### config.mk
export PLATFORM = ihp-sg13g2
export DESIGN_NAME = result_router
export DESIGN_NICKNAME = d
export VERILOG_FILES = /design/src/rtl/result_router.sv
export SDC_FILE = /design/constraint.sdc
export NUM_CORES = 1
export LEC_CHECK = 0
export BUFFER_PORTS_ARGS = -buffer_cell sg13g2_buf_4
export CAP_MARGIN = 25
export CORE_MARGIN = 20
export CORE_UTILIZATION = 50
export DETAILED_ROUTE_END_ITERATION = 6
export GPL_ROUTABILITY_DRIVEN = 0
export PLACE_DENSITY_LB_ADDON = 0.2
export SETUP_SLACK_MARGIN = 0.4
export SLEW_MARGIN = 20
export SYNTH_ARGS = -nofsm -noshare
export SYNTH_HDL_FRONTEND = slang
export SYNTH_SLANG_ARGS = --single-unit
### constraint.sdc
create_clock -name clk -period 2.17 [get_ports clk]
set_input_delay 0.5425 -clock clk [delete_from_list [all_inputs] [get_ports clk]]
set_output_delay 0.5425 -clock clk [all_outputs]
set_load 0.05 [all_outputs]
### src/rtl/result_router.sv
// result_router: buffers ALU results in a small FIFO and steers each entry to
// exactly one destination lane (GPR, PC, RAM, or user lanes) selected one-hot.
// Illegal selects are consumed and counted instead of stored.
module result_router #(
    parameter int WIDTH = 32,
    parameter int NDEST = 3,
    parameter int DEPTH = 4
) (
    input  logic                     clk,
    input  logic                     rst_n,
    input  logic                     in_valid,
    output logic                     in_ready,
    input  logic [WIDTH-1:0]         in_data,
    input  logic [NDEST-1:0]         in_sel,
    output logic [NDEST-1:0]         out_valid,
    input  logic [NDEST-1:0]         out_ready,
    output logic [NDEST*WIDTH-1:0]   out_data,
    input  logic                     flush,
    input  logic                     err_clr,
    output logic                     sel_err,
    output logic [7:0]               drop_cnt,
    output logic [$clog2(DEPTH):0]   count
);

    localparam int AW = $clog2(DEPTH);
    localparam int CW = AW + 1;

    logic [NDEST-1:0] sel_mem  [DEPTH];
    logic [WIDTH-1:0] data_mem [DEPTH];

    logic [AW-1:0]    wr_ptr;
    logic [AW-1:0]    rd_ptr;
    logic             ready_en;

    logic             accept;
    logic             sel_legal;
    logic             push;
    logic             drop;
    logic             pop;
    logic             not_empty;
    logic [NDEST-1:0] head_sel;
    logic [WIDTH-1:0] head_data;

    // Handshake decode: in_ready never looks at out_ready, so a full buffer
    // cannot pass a result straight through.
    assign not_empty = (count != '0);
    assign in_ready  = ready_en && (count < CW'(DEPTH)) && !flush;
    assign accept    = in_valid && in_ready;
    assign sel_legal = $onehot(in_sel);
    assign push      = accept && sel_legal;
    assign drop      = accept && !sel_legal;
    assign head_sel  = sel_mem[rd_ptr];
    assign head_data = data_mem[rd_ptr];
    assign out_valid = not_empty ? head_sel : '0;
    assign pop       = |(out_valid & out_ready);

    // Gate in_ready low during reset and until the first edge after release.
    // NOTE: state registers use non-blocking assignments so every flop samples
    // pre-edge values regardless of statement order.
    always_ff @(posedge clk or negedge rst_n) begin
        if (!rst_n) ready_en <= 1'b0;
        else        ready_en <= 1'b1;
    end

    // Pointer and occupancy bookkeeping; flush overrides push and pop.
    always_ff @(posedge clk or negedge rst_n) begin
        if (!rst_n) begin
            wr_ptr <= '0;
            rd_ptr <= '0;
            count  <= '0;
        end else if (flush) begin
            wr_ptr <= '0;
            rd_ptr <= '0;
            count  <= '0;
        end else begin
            if (push) wr_ptr <= wr_ptr + AW'(1);
            if (pop)  rd_ptr <= rd_ptr + AW'(1);
            case ({push, pop})
                2'b10:   count <= count + CW'(1);
                2'b01:   count <= count - CW'(1);
                default: count <= count;
            endcase
        end
    end

    // Entry storage; stale contents are harmless because count gates the output.
    // NOTE: the storage array is deliberately not reset -- occupancy decides
    // what is visible, and leaving it out keeps it mappable to plain RAM.
    always_ff @(posedge clk) begin
        if (push) begin
            sel_mem[wr_ptr]  <= in_sel;
            data_mem[wr_ptr] <= in_data;
        end
    end

    // Sticky select error and saturating drop counter; a new error beats err_clr.
    always_ff @(posedge clk or negedge rst_n) begin
        if (!rst_n) begin
            sel_err  <= 1'b0;
            drop_cnt <= '0;
        end else begin
            if (drop)         sel_err <= 1'b1;
            else if (err_clr) sel_err <= 1'b0;
            if (drop && drop_cnt != 8'hFF) drop_cnt <= drop_cnt + 8'd1;
        end
    end

    // Lane data: only the selected lane carries the head, all others read zero.
    // NOTE: out_data gets a full default before the loop so no bit can hold
    // its previous value and infer a latch.
    always_comb begin
        out_data = '0;
        for (int k = 0; k < NDEST; k++) begin
            if (out_valid[k]) out_data[k*WIDTH +: WIDTH] = head_data;
        end
    end

endmodule
## After elaboration in Yosys (flattened, before gate mapping)

Memory sizes are Yosys's and may differ from the RTL's.
Cells that the tools add are included.

| word-level totals | value |
|---|---|
| memories kept | 2 |
| word-level logic and storage cells | 49 |
| register bits | 17 |
| input bits | 43 |
| memory bits (writable) | 140 |
| output and inout bits | 112 |

Memory list:

| memory | depth | bits a word | rd ports | clocked after Yosys merged registers in | write ports | RTL line | source |
|---|---|---|---|---|---|---|---|
| data_mem | 4 | 32 | 1 | 0 | 1 | 29 | `logic [WIDTH-1:0] data_mem [DEPTH];` |
| sel_mem | 4 | 3 | 1 | 0 | 1 | 28 | `logic [NDEST-1:0] sel_mem [DEPTH];` |

| operators by class | value |
|---|---|
| muxes and demuxes | 14 |
| reduce and logical (&&, ||, !) cells | 14 |
| order comparisons | 1 |
| add/sub/neg operators | 7 |
| equality and inequality tests | 4 |
| bitwise operators | 1 |

Operators by type and width:

| operator | count |
|---|---|
| 32-bit 2-to-1 mux | 3 |
| 8-bit by 1-bit adder with 8-bit output, second input constant | 1 |
| 2-bit 2-to-1 mux | 4 |
| 8-bit != test, second input constant | 1 |
| 1-bit logical AND | 6 |
| 3-bit 2-to-1 mux | 2 |
| 3-bit case mux with 2 select lines | 1 |
| 2-bit nonzero test | 3 |
| 3-bit nonzero test | 2 |
| 2-bit by 1-bit adder with 2-bit output, second input constant | 2 |
| 2-bit by 1-bit equality test with 1-bit output, second input constant | 2 |
| 1-bit 2-to-1 mux | 4 |
| 3-bit by 1-bit adder with 3-bit output, second input constant | 1 |
| 3-bit bitwise AND | 1 |
| 3-bit less-than comparator, second input constant | 1 |
| 3-bit OR reduction | 1 |
| 3-bit by 1-bit subtractor with 3-bit output, second input constant | 1 |
| 1-bit by 1-bit adder with 2-bit output | 1 |
| 2-bit by 1-bit adder with 2-bit output | 1 |
| 2-bit equality test, second input constant | 1 |
| 1-bit zero test | 2 |

## Depth between registers and ports, before layout

Gate-level depths: netlist of the first run.

| logic depth | value |
|---|---|
| depth after elaboration | 8 |
| mapped depth | 9 |
| gate-level depth less buffers | 5 |

## Worst setup path before layout of the first run

OpenSTA, ideal clock, no wires.

| path | value |
|---|---|
| kind | flip-flop to output port |
| from | reg count[0] |
| to | out out_data[55] |
| path buffers | 4 |
| cell stages (with the launch flop) | 8 |
| slack | 0.275 ns |
| data required time | 1.627 ns |
| arrival time | 1.352 ns |
| cells stage by stage | dfrbpq_1 buf_2 or3_1 buf_2 and2_1 buf_2 buf_1 and2_1 |

| on the way | value |
|---|---|
| word-level cells in the longest chain between the ends | 3 |

Ends and longest elaborated chain:

| element | RTL line | source |
|---|---|---|
| from (decl) | 22 | `output logic [$clog2(DEPTH):0] count` |
| from (signal assigned) | 79 | `2'b10: count <= count + CW'(1);` |
| from (signal assigned) | 80 | `2'b01: count <= count - CW'(1);` |
| from (signal assigned) | 81 | `default: count <= count;` |
| 3-bit nonzero test | 46 | `assign not_empty = (count != '0);` |
| 3-bit 2-to-1 mux | 54 | `assign out_valid = not_empty ? head_sel : '0;` |
| net out_valid[1] | 15 | `output logic [NDEST-1:0] out_valid,` |
| 32-bit 2-to-1 mux | 114 | `if (out_valid[k]) out_data[k*WIDTH +: WIDTH] = head_data;` |
| to (decl) | 17 | `output logic [NDEST*WIDTH-1:0] out_data,` |

The timed path passes the listed nets, and every way through them passes these cells.

## Final worst setup path of the first run

| path | value |
|---|---|
| from | reg rd_ptr[0] |
| to | out out_data[48] |

| on the way | value |
|---|---|
| word-level cells in the longest chain between the ends | 3 |
| elaborated cells on any way between the ends | 4 |
| classes of those cells | mux: 2; memory: 2 |

Ends and longest elaborated chain:

| element | RTL line | source |
|---|---|---|
| from (decl) | 32 | `logic [AW-1:0] rd_ptr;` |
| from (signal assigned) | 77 | `if (pop) rd_ptr <= rd_ptr + AW'(1);` |
| memory 4 x 3 bit | - |  |
| 3-bit 2-to-1 mux | 54 |  |
| 32-bit 2-to-1 mux (*) | 114 |  |

Mark *: on every way between the ends. The rest lies on a longest branch, timed or not.

==> summary.md, run 1 <==
| Metric | Value |
|---|---|
| Hold Buf Count CTS | 0 |
| Final HPWL DP | 21.4 mm |
| Static leakage power | 662 nW |
| Area post-placement | 17200 um2 |
| Drt first pass iters | 4 |
| Multi-input gate area | 5690 um2 |
| H-tree level count | 5 |
| Post-synth top area share | 0.544 |
| Antenna cell count | 0 |
| Cells after Synth | 555 |
| Post-synth top area cell | dfrbpq_1 |
| Clk pwr share | 0.279 |
| P&R area growth vs syn | 46.8% |
| Crit start category | register |
| Antenna Nets Post-Route | 0 |
| Arrival time at the worst endpoint | 1.41 ns |
| Via density per instance | 5.60 |
| Yosys warning total | 1 |
| Pin count of the biggest net entering global routing | 17 |
| CTS root buf | buf_8 |
| Gate power share | 0.322 |
| # setup viols final | 0 |
| Slew @ Worst Pin | 0.555 ns |
| Area of the core | 27300 um2 |
| Setup TNS | 0 ns |
| # Taps | 0 |
| CP Class | reg -> out |
| Worst hold slack | 0.298 ns |
| Clk slew on worst S/H paths | 0.02 ns |
| Antenna violations before repair | 0 |
| I/O pin count | 155 |
| Psw | 2.69 mW |
| Headroom to the max-slew limit | 0.779 |
| Worst-Skew Late Latency | 0.37 ns |
| # fillers | 957 |
| Clk_skew | 0.00487 ns |
| Synth top area cells | dfrbpq_1 54%, mux2_1 18%, mux4_1 9.4% |
| Die W | 208 um |
| Library cells used by synthesis | 30 |
| Net Sw Frac | 0.238 |
| Residual DRC count | 0 |
| GRT Overall Usage | 0.0891 |
| Failing checks | max-fanout violations |
| Metal3 Wirelength | 12.8 mm |
| CTS Buf Count | 49 |
| IR drop worst, VDD | 6.29 mV |
| Pwr dens | 544 nW/um2 |
| Vias in the first global route | 5925 |
| CTS tree | built |
| Clock tree buffer depth | 3 |
| Minimum clock period | 1.95 ns |
| Top_reg_cell synth | dfrbpq_1 |
| Via count | 5288 |
| Die height | 208 um |
| Port Buf Inserts | 154 |
| Final instance area | 20800 um2 |
| Max-fanout violation count | 1 |
| Nets | 987 |
| Register cell area after layout | 7700 um2 |
| Grt ovf | 0 |
| Setup repair after global routing missed its margin | true |
| DRT Metal2 WL | 15.8 mm |
| Max Cap Viol | 0 |
| Status | finished, violations left |
| Hold WC Path Type | reg -> reg |
| Avg WL per Cell | 30.6 um |
| Share of post-route cells with drive strength above 1 | 0.350 |
| Site row count | 43 |
| Slew Viols, Final | 0 |
| Seq/Total Area, Yosys | 0.544 |
| Post-Syn Area | 14100 um2 |
| Seq cells post-synth | 157 |
| Register share of total power | 0.400 |
| Die Footprint | 43300 um2 |
| First-pass GRT wire length | 43.6 mm |
| Initial DRC count | 200 |
| Total clock sinks | 157 |
| Crit end category | output port |
| WL Metal4 | 312 um |
| Peak Freq | 0.512 GHz |
| Worst-path fanout max | 6 |
| Final hold violation count | 0 |
| Crit path required time | 1.63 ns |
| Internal power | 8.60 mW |
| Initial Util | 0.518 |
| Post-Route WL | 28.9 mm |
| Fin crit share | 0.900 |
| Post-synthesis average cell area | 25.5 um2 |
-- layout make-up --
class / count / share of cell area
inverter: 6 / 0.00218
tie: 141 / 0.0493
sequential: 157 / 0.371
multi-input combinational: 347 / 0.274
clock inverter: 3 / 0.000786
timing repair buffer: 242 / 0.231
clock buffer: 49 / 0.0724
-- placed cells by master, fill, tap and decap left out, types with 5 or more instances in the layout --
master    Yosys  routed
a21oi_1       8       8
and2_1       67      41
and2_2        0      26
buf_1        15      28
buf_16       10      38
buf_2         7       9
buf_4         2      89
buf_8        10     127
dfrbpq_1    157     152
dfrbpq_2      0       5
inv_1         6       8
mux2_1      140     140
mux4_1       35      35
nand3_1       9       9
nor2_1        6       6
nor2b_2       0      32
nor3_1        6       6
o21ai_1      10      10
tiehi         1     141
xnor2_1       5       5
-- power by group through the flow --
stage          combinational, mW  sequential [mW]  clock, mW
2_1_floorplan               1.69             4.56          0
3_3_place_gp                2.50             4.52          0
3_5_place_dp                2.54             4.54          0
4_1_cts                     3.41             4.51       3.18
5_1_grt                     3.80             4.54       3.31
6_report                    3.63             4.51       3.15
-- Yosys cell counts, types with 6 or more instances --
master / number
dfrbpq_1: 157
mux2_1: 140
and2_1: 67
mux4_1: 35
nor2b_1: 33
buf_1: 15
buf_16: 10
buf_8: 10
o21ai_1: 10
nand3_1: 9
a21oi_1: 8
buf_2: 7
inv_1: 6
nor2_1: 6
nor3_1: 6
-- metal layers --
| layer | up-vias | share of wire | global-route usage |
|---|---|---|---|
| Metal1 | 2783 | - | - |
| Metal2 | 2436 | 0.55 | 0.220 |
| Metal3 | 69 | 0.44 | 0.144 |
| Metal4 | 0 | 0.011 | 0.000827 |
| Metal5 | - | 0 | 0 |
-- path summary, 6_finish.rpt --
path,start,endpoint,slack [ns],cells past startpoint
worst min-delay path,drop_cnt[2]$_DFFE_PN0P_,drop_cnt[2]$_DFFE_PN0P_,0.30,1
worst max-delay path,rd_ptr[0]$_DFFE_PN0P_,out_data[48],0.22,6
max in group asynchronous,rst_n,drop_cnt[7]$_DFFE_PN0P_,1.52,2
worst max register to register,count[2]$_DFFE_PN0P_,data_mem[2][29]$_DFFE_PP_,0.57,6
worst min register to register,drop_cnt[2]$_DFFE_PN0P_,drop_cnt[2]$_DFFE_PN0P_,0.30,1
min in group asynchronous,rst_n,count[0]$_DFFE_PN0P_,0.37,1
-- kinds of logic after synthesis --
| family | count (synthesis) | synth area share |
|---|---|---|
| AOI/OAI and AO/OA | 21 | 0.0144 |
| xor gates and xnor gates | 9 | 0.00924 |
| buffers and inverters | 50 | 0.0653 |
| DFF | 157 | 0.544 |
| muxes | 176 | 0.275 |
| other | 1 | 0.000513 |
| and+or+nand+nor | 141 | 0.0916 |
-- registers in the layout, summed over array words and instances, names as in the netlist --
name	flops
data_mem	128
count	3
sel_err	1
drop_cnt	8
wr_ptr	2
sel_mem	12
ready_en	1
rd_ptr	2
-- worst max-delay path, stage by stage (launching register included) --
cell,delay (ns)
dfrbpq_2,0.25
buf_2,0.12
buf_8,0.10
buf_16,0.08
mux4_1,0.28
and2_1,0.12
buf_8,0.09
-- timing repair --
item,4_1_cts,5_1_grt
endpoints found under the hold margin,0,0
setup buffers,17,9
gates resized for setup,190,32
setup endpoints to repair,104,146
pin swaps,0,6
-- stage by stage --
| step | utilization | std cells | total power, mW | worst slack [ns] |
|---|---|---|---|---|
| 6_report | 0.761 | 945 | 11.3 | 0.217 |
| 5_1_grt | 0.761 | 945 | 11.7 | 0.126 |
| 4_1_cts | 0.746 | 936 | 11.1 | 0.199 |
| 3_5_place_dp | 0.628 | 867 | 7.07 | 0.162 |
| 3_3_place_gp | 0.628 | 867 | 7.02 | 0.184 |
| 2_1_floorplan | - | 695 | 6.24 | 0.374 |
Power figures use the tool's default switching activity.
==> run 2, diff against run 1 <==
==> constraint.sdc (replaced) <==
create_clock -name clk -period 1.95 [get_ports clk]
set_input_delay 0.4875 -clock clk [delete_from_list [all_inputs] [get_ports clk]]
set_output_delay 0.4875 -clock clk [all_outputs]
set_load 0.05 [all_outputs]
==> run 2 against run 1 <==
  * Sequential share of layout area grew 0.34 points
  * Power grew 11%
  * Routed wire length grew 5.5%
  * Critical path depth is the same
  * Global-route usage grew 0.31 points
  * The run still ends with max-fanout violations unresolved
  * Non-clock buffer count shrank 3
  * Highest routed layer is now Metal5
  * Combinational power grew 11%
  * First-iteration DRC count grew 37%
  * Setup slack lost 0.14 ns
  * Worst hold slack lost 0.0094 ns
==> summary.md, run 2 (synthesized netlist as in run 1, its figures left out) <==
| Metric | Value |
|---|---|
| Setup repair after global routing missed its margin | true |
| Residual DRC count | 0 |
| Die Footprint | 43300 um2 |
| Hold Buf Count CTS | 0 |
| Pin count of the biggest net entering global routing | 17 |
| CP Cell Sequence | mux4_1 > and2_2 > buf_8 > buf_16 > and2_1 > buf_4 |
| Headroom to the max-slew limit | 0.889 |
| Grt ovf | 0 |
| Share of post-route cells with drive strength above 1 | 0.354 |
| Most common cell after layout, fill and taps aside | dfrbpq_1 |
| Largest registers | data_mem: 128 flops, sel_mem: 12 flops, drop_cnt: 8 flops |
| # setup viols final | 0 |
| Crit end category | output port |
| Clock tree buffer depth | 3 |
| GRT Overall Usage | 0.0923 |
| Arrival time at the worst endpoint | 1.39 ns |
| Max-fanout violation count | 1 |
| Via density per instance | 5.84 |
| Slew Viols, Final | 0 |
| Worst-path fanout max | 8 |
| Post-layout util | 0.754 |
| Reg-to-Reg End | data_mem[0][17]$_DFFE_PP_ |
| H-tree level count | 5 |
| CP max stage delay | 0.24 ns |
| Die W | 208 um |
| Via count | 5502 |
| WL Metal4 | 891 um |
| Metal3 Wirelength | 12.7 mm |
| Final hold violation count | 0 |
| Worst-Skew Late Latency | 0.37 ns |
| Post-Route WL | 30.5 mm |
| Area of the core | 27300 um2 |
| Static leakage power | 668 nW |
| Hold WC Path Type | reg -> reg |
| Avg WL per Cell | 32.4 um |
| Critical R2R Launch | count[2]$_DFFE_PN0P_ |
| Crit path required time | 1.46 ns |
| Setup TNS | 0 ns |
| CTS Buf Count | 49 |
| Crit start category | register |
| Max reg flops | 128 |
| P&R area growth vs syn | 45.5% |
| Max Cap Viol | 0 |
| Site row count | 43 |
| Biggest register | data_mem |
| CP max stage cell | mux4_1 |
| Antenna cell count | 0 |
| Initial DRC count | 273 |
| Clk slew on worst S/H paths | 0.03 ns |
| CP Class | reg -> out |
| Pwr dens | 611 nW/um2 |
| Nets | 984 |
| Worst slack at placement | 0.105 ns |
| Setup slack, reg-to-reg | 0.47 ns |
| CTS root buf | buf_8 |
| Vias in the first global route | 5929 |
| Slew @ Worst Pin | 0.278 ns |
| Port Buf Inserts | 154 |
| # Taps | 0 |
| Failing checks | max-fanout violations |
| Crit path setup slack, layout | 0.0775 ns |
| Status | finished, violations left |
| IR drop worst, VDD | 10.5 mV |
| Crit path capture | out_data[43] |
| Area post-placement | 17200 um2 |
| Total clock sinks | 157 |
| Die height | 208 um |
| Minimum clock period | 1.87 ns |
| Top Layer Used | Metal5 |
| Antenna violations before repair | 0 |
| CTS tree | built |
| Fin crit share | 0.960 |
| Final instance area | 20600 um2 |
| Peak Freq | 0.534 GHz |
| Clk_skew | 0.00741 ns |
| DRT Metal2 WL | 16.9 mm |
| Antenna Nets Post-Route | 0 |
| I/O pin count | 155 |
| Crit path from | rd_ptr[0]$_DFFE_PN0P_ |
| R2R cell count | 7 |
| Total Power | 12.6 mW |
| Drt first pass iters | 4 |
| First-pass GRT wire length | 44.7 mm |
| Initial Util | 0.518 |
| Most frequent cells in the layout | 152 x dfrbpq_1, 141 x tiehi, 140 x mux2_1 |
| Final HPWL DP | 21.7 mm |
[run 2: per-layer routing]
layer | global-route usage | up-vias
Metal4 | 0 | 2
Metal1 | - | 2776
Metal2 | 0.239 | 2604
Metal3 | 0.141 | 120
Metal5 | 0 | -
[run 2: worst min-delay path by stage]
stage	startpoint	end	slack [ns]	cells past startpoint
after floorplan	data_mem[0][10]$_DFFE_PP_	data_mem[0][10]$_DFFE_PP_	0.30	1
after global routing	rst_n	sel_err$_DFFE_PN0P_	0.27	1
final	sel_err$_DFFE_PN0P_	sel_err$_DFFE_PN0P_	0.29	2
after CTS	rst_n	sel_err$_DFFE_PN0P_	0.28	1
after global placement	drop_cnt[2]$_DFFE_PN0P_	drop_cnt[2]$_DFFE_PN0P_	0.29	1
after detailed placement	sel_err$_DFFE_PN0P_	sel_err$_DFFE_PN0P_	0.28	2
[run 2: worst max-delay path: cells and delay by family (launching register included)]
| kind | cells | cell delay [ns] |
|---|---|---|
| buffers and inverters | 3 | 0.31 |
| AND/OR/NAND/NOR | 2 | 0.24 |
| multiplexers | 1 | 0.24 |
| flip-flops | 1 | 0.21 |
[run 2: power by group]
part / internal [mW] / switching [mW] / total, mW
Sequential: 4.85 / 0.164 / 5.01
Clock: 2.43 / 1.09 / 3.53
Combinational: 2.24 / 1.79 / 4.03
[run 2: through the flow]
stage	hold WS (ns)	cells
2_1_floorplan	0.299	695
3_3_place_gp	0.285	865
3_5_place_dp	0.283	865
4_1_cts	0.276	930
5_1_grt	0.266	942
6_report	0.288	942
[run 2: repair_timing]
item / 4_1_cts / 5_1_grt
gates cloned: 0 / 0
setup buffers: 13 / 12
setup endpoints to repair: 104 / 107
endpoints found under the hold margin: 0 / 0
resized for setup: 129 / 51
pin swaps: 2 / 8
[run 2: area by class of cell]
class / count / area [um2]
Clock buffer: 49 / 1500
Clock inverter: 3 / 16.3
Fill cell: 983 / 6720
Inverter: 6 / 45.4
Multi-Input combinational cell: 347 / 5690
Sequential cell: 157 / 7700
Tie cell: 141 / 1020
Timing Repair Buffer: 239 / 4600
==> run 3, diff against run 2 <==
==> constraint.sdc (replaced) <==
create_clock -name clk -period 1.95 [get_ports clk]
set_input_delay 0.39 -clock clk [delete_from_list [all_inputs] [get_ports clk]]
set_output_delay 0.39 -clock clk [all_outputs]
set_load 0.05 [all_outputs]
==> run 3 against run 2 <==
  * The flow still finishes with violations (max-fanout violations)
  * Non-clock buffer count is 7 higher
  * Fmax is 2.2% higher
  * Final area is 0.31% lower
  * Critical endpoint is now out_data[57]
  * Setup slack better by 0.040 ns
  * Clock skew is 0.0028 ns lower
==> summary.md, run 3 (synthesized netlist as in run 1, its figures left out) <==
| Metric | Value |
|---|---|
| Antenna cell count | 0 |
| CP Class | reg -> out |
| Setup slack, reg-to-reg | 0.50 ns |
| Largest registers | data_mem: 128 flops, sel_mem: 12 flops, drop_cnt: 8 flops |
| Worst hold slack | 0.215 ns |
| # Taps | 0 |
| Biggest register | data_mem |
| Post-layout util | 0.751 |
| Peak Freq | 0.546 GHz |
| Slew @ Worst Pin | 0.322 ns |
| Antenna violations before repair | 0 |
| # fillers | 997 |
| Via count | 5377 |
| Avg WL per Cell | 31.7 um |
| Final HPWL DP | 21.7 mm |
| Final hold violation count | 0 |
| Share of post-route cells with drive strength above 1 | 0.346 |
| Clock tree buffer depth | 3 |
| Die height | 208 um |
| Max reg flops | 128 |
| Die Footprint | 43300 um2 |
| Setup repair after global routing missed its margin | true |
| CTS Buf Count | 49 |
| Arrival time at the worst endpoint | 1.44 ns |
| Area post-placement | 17100 um2 |
| Pwr dens | 610 nW/um2 |
| Crit end category | output port |
| Clk slew on worst S/H paths | 0.03 ns |
| Minimum clock period | 1.83 ns |
| Area of the core | 27300 um2 |
| P&R area growth vs syn | 45.1% |
| Die W | 208 um |
| Max Cap Viol | 0 |
| Most common cell after layout, fill and taps aside | dfrbpq_1 |
| Port Buf Inserts | 154 |
| Slew Viols, Final | 0 |
| Headroom to the max-slew limit | 0.872 |
| Worst-path fanout max | 7 |
| CTS root buf | buf_8 |
| Initial Util | 0.518 |
| Total Power | 12.5 mW |
| Crit path required time | 1.56 ns |
| Crit start category | register |
| Status | finished, violations left |
| First-pass GRT wire length | 44.9 mm |
| Final instance area | 20500 um2 |
| CTS tree | built |
| Vias in the first global route | 5928 |
| Setup TNS | 0 ns |
| H-tree level count | 5 |
| Post-Route WL | 30.1 mm |
| # setup viols final | 0 |
| Site row count | 43 |
| Grt ovf | 0 |
| Via density per instance | 5.66 |
| Clk_skew | 0.00465 ns |
| Nets | 991 |
| GRT Overall Usage | 0.0924 |
| Most frequent cells in the layout | 154 x dfrbpq_1, 141 x tiehi, 140 x mux2_1 |
| Initial DRC count | 273 |
| Fin crit share | 0.940 |
| Worst-Skew Late Latency | 0.37 ns |
| Total clock sinks | 157 |
| Residual DRC count | 0 |
| Antenna Nets Post-Route | 0 |
| Pin count of the biggest net entering global routing | 17 |
| Static leakage power | 665 nW |
| IR drop worst, VDD | 8.74 mV |
| Max-fanout violation count | 1 |
| I/O pin count | 155 |
| Failing checks | max-fanout violations |
| Hold WC Path Type | in -> async |
| Drt first pass iters | 4 |
## run 3: cell count changes in the layout (fill, tap and decap cells not counted), moves of 2 or more
cell      previous run  this run
and2_1              37        39
dfrbpq_2             5         3
dfrbpq_1           152       154
and2_2              30        28
buf_16              34        30
buf_1               26        35
buf_8              128       130
## run 3: critical path, cell delays in order, from the launching register on
cell and delay, ns:
dfrbpq_2 0.25, mux4_1 0.26, and2_2 0.16, buf_8 0.12, buf_2 0.09, and2_2 0.10
buf_8 0.09
## run 3: final timing paths
kind | start | cells after the start | end
max in group asynchronous | rst_n | 2 | drop_cnt[1]$_DFFE_PN0P_
worst min register to register | sel_err$_DFFE_PN0P_ | 2 | sel_err$_DFFE_PN0P_
worst min-delay path | rst_n | 1 | count[1]$_DFFE_PN0P_
min in group clk | in_data[3] | 2 | data_mem[1][3]$_DFFE_PP_
worst max register to register | rd_ptr[0]$_DFFE_PN0P_ | 9 | count[2]$_DFFE_PN0P_
worst max-delay path | rd_ptr[0]$_DFFE_PN0P_ | 6 | out_data[57]
## run 3: through the flow
step	instances	setup WS, ns
global route	950	0.0420
global placement	866	0.183
floorplan	695	0.307
CTS	945	0.111
finish	950	0.117
detailed placement	866	0.134
## run 3: layer usage
metal / vias to the layer above / routed length [um] / track usage
Metal5: - / 0 / 0
Metal1: 2782 / - / -
Metal4: 0 / 432 / 0.00186
Metal2: 2517 / 16800 / 0.233
Metal3: 78 / 12900 / 0.145
## run 3: layout make-up
type	instances	area [um2]	area share
clock inverter	3	16.3	0.000796
clock buffer	50	1510	0.0737
inverter	6	45.4	0.00221
multi-input combinational	347	5690	0.277
timing repair buffer	246	4530	0.221
tie	141	1020	0.0499
sequential	157	7700	0.375
## run 3: repair_timing
action                                  in CTS  in global routing
hold buffers                                 0                  0
setup buffers                               26                  5
pin swaps                                    3                  2
resized for setup                          149                 49
endpoints found under the setup margin     104                122
## run 3: where the power goes
group	internal, mW	switching, mW
clock	2.44	1.09
sequential	4.85	0.166
combinational	2.19	1.77
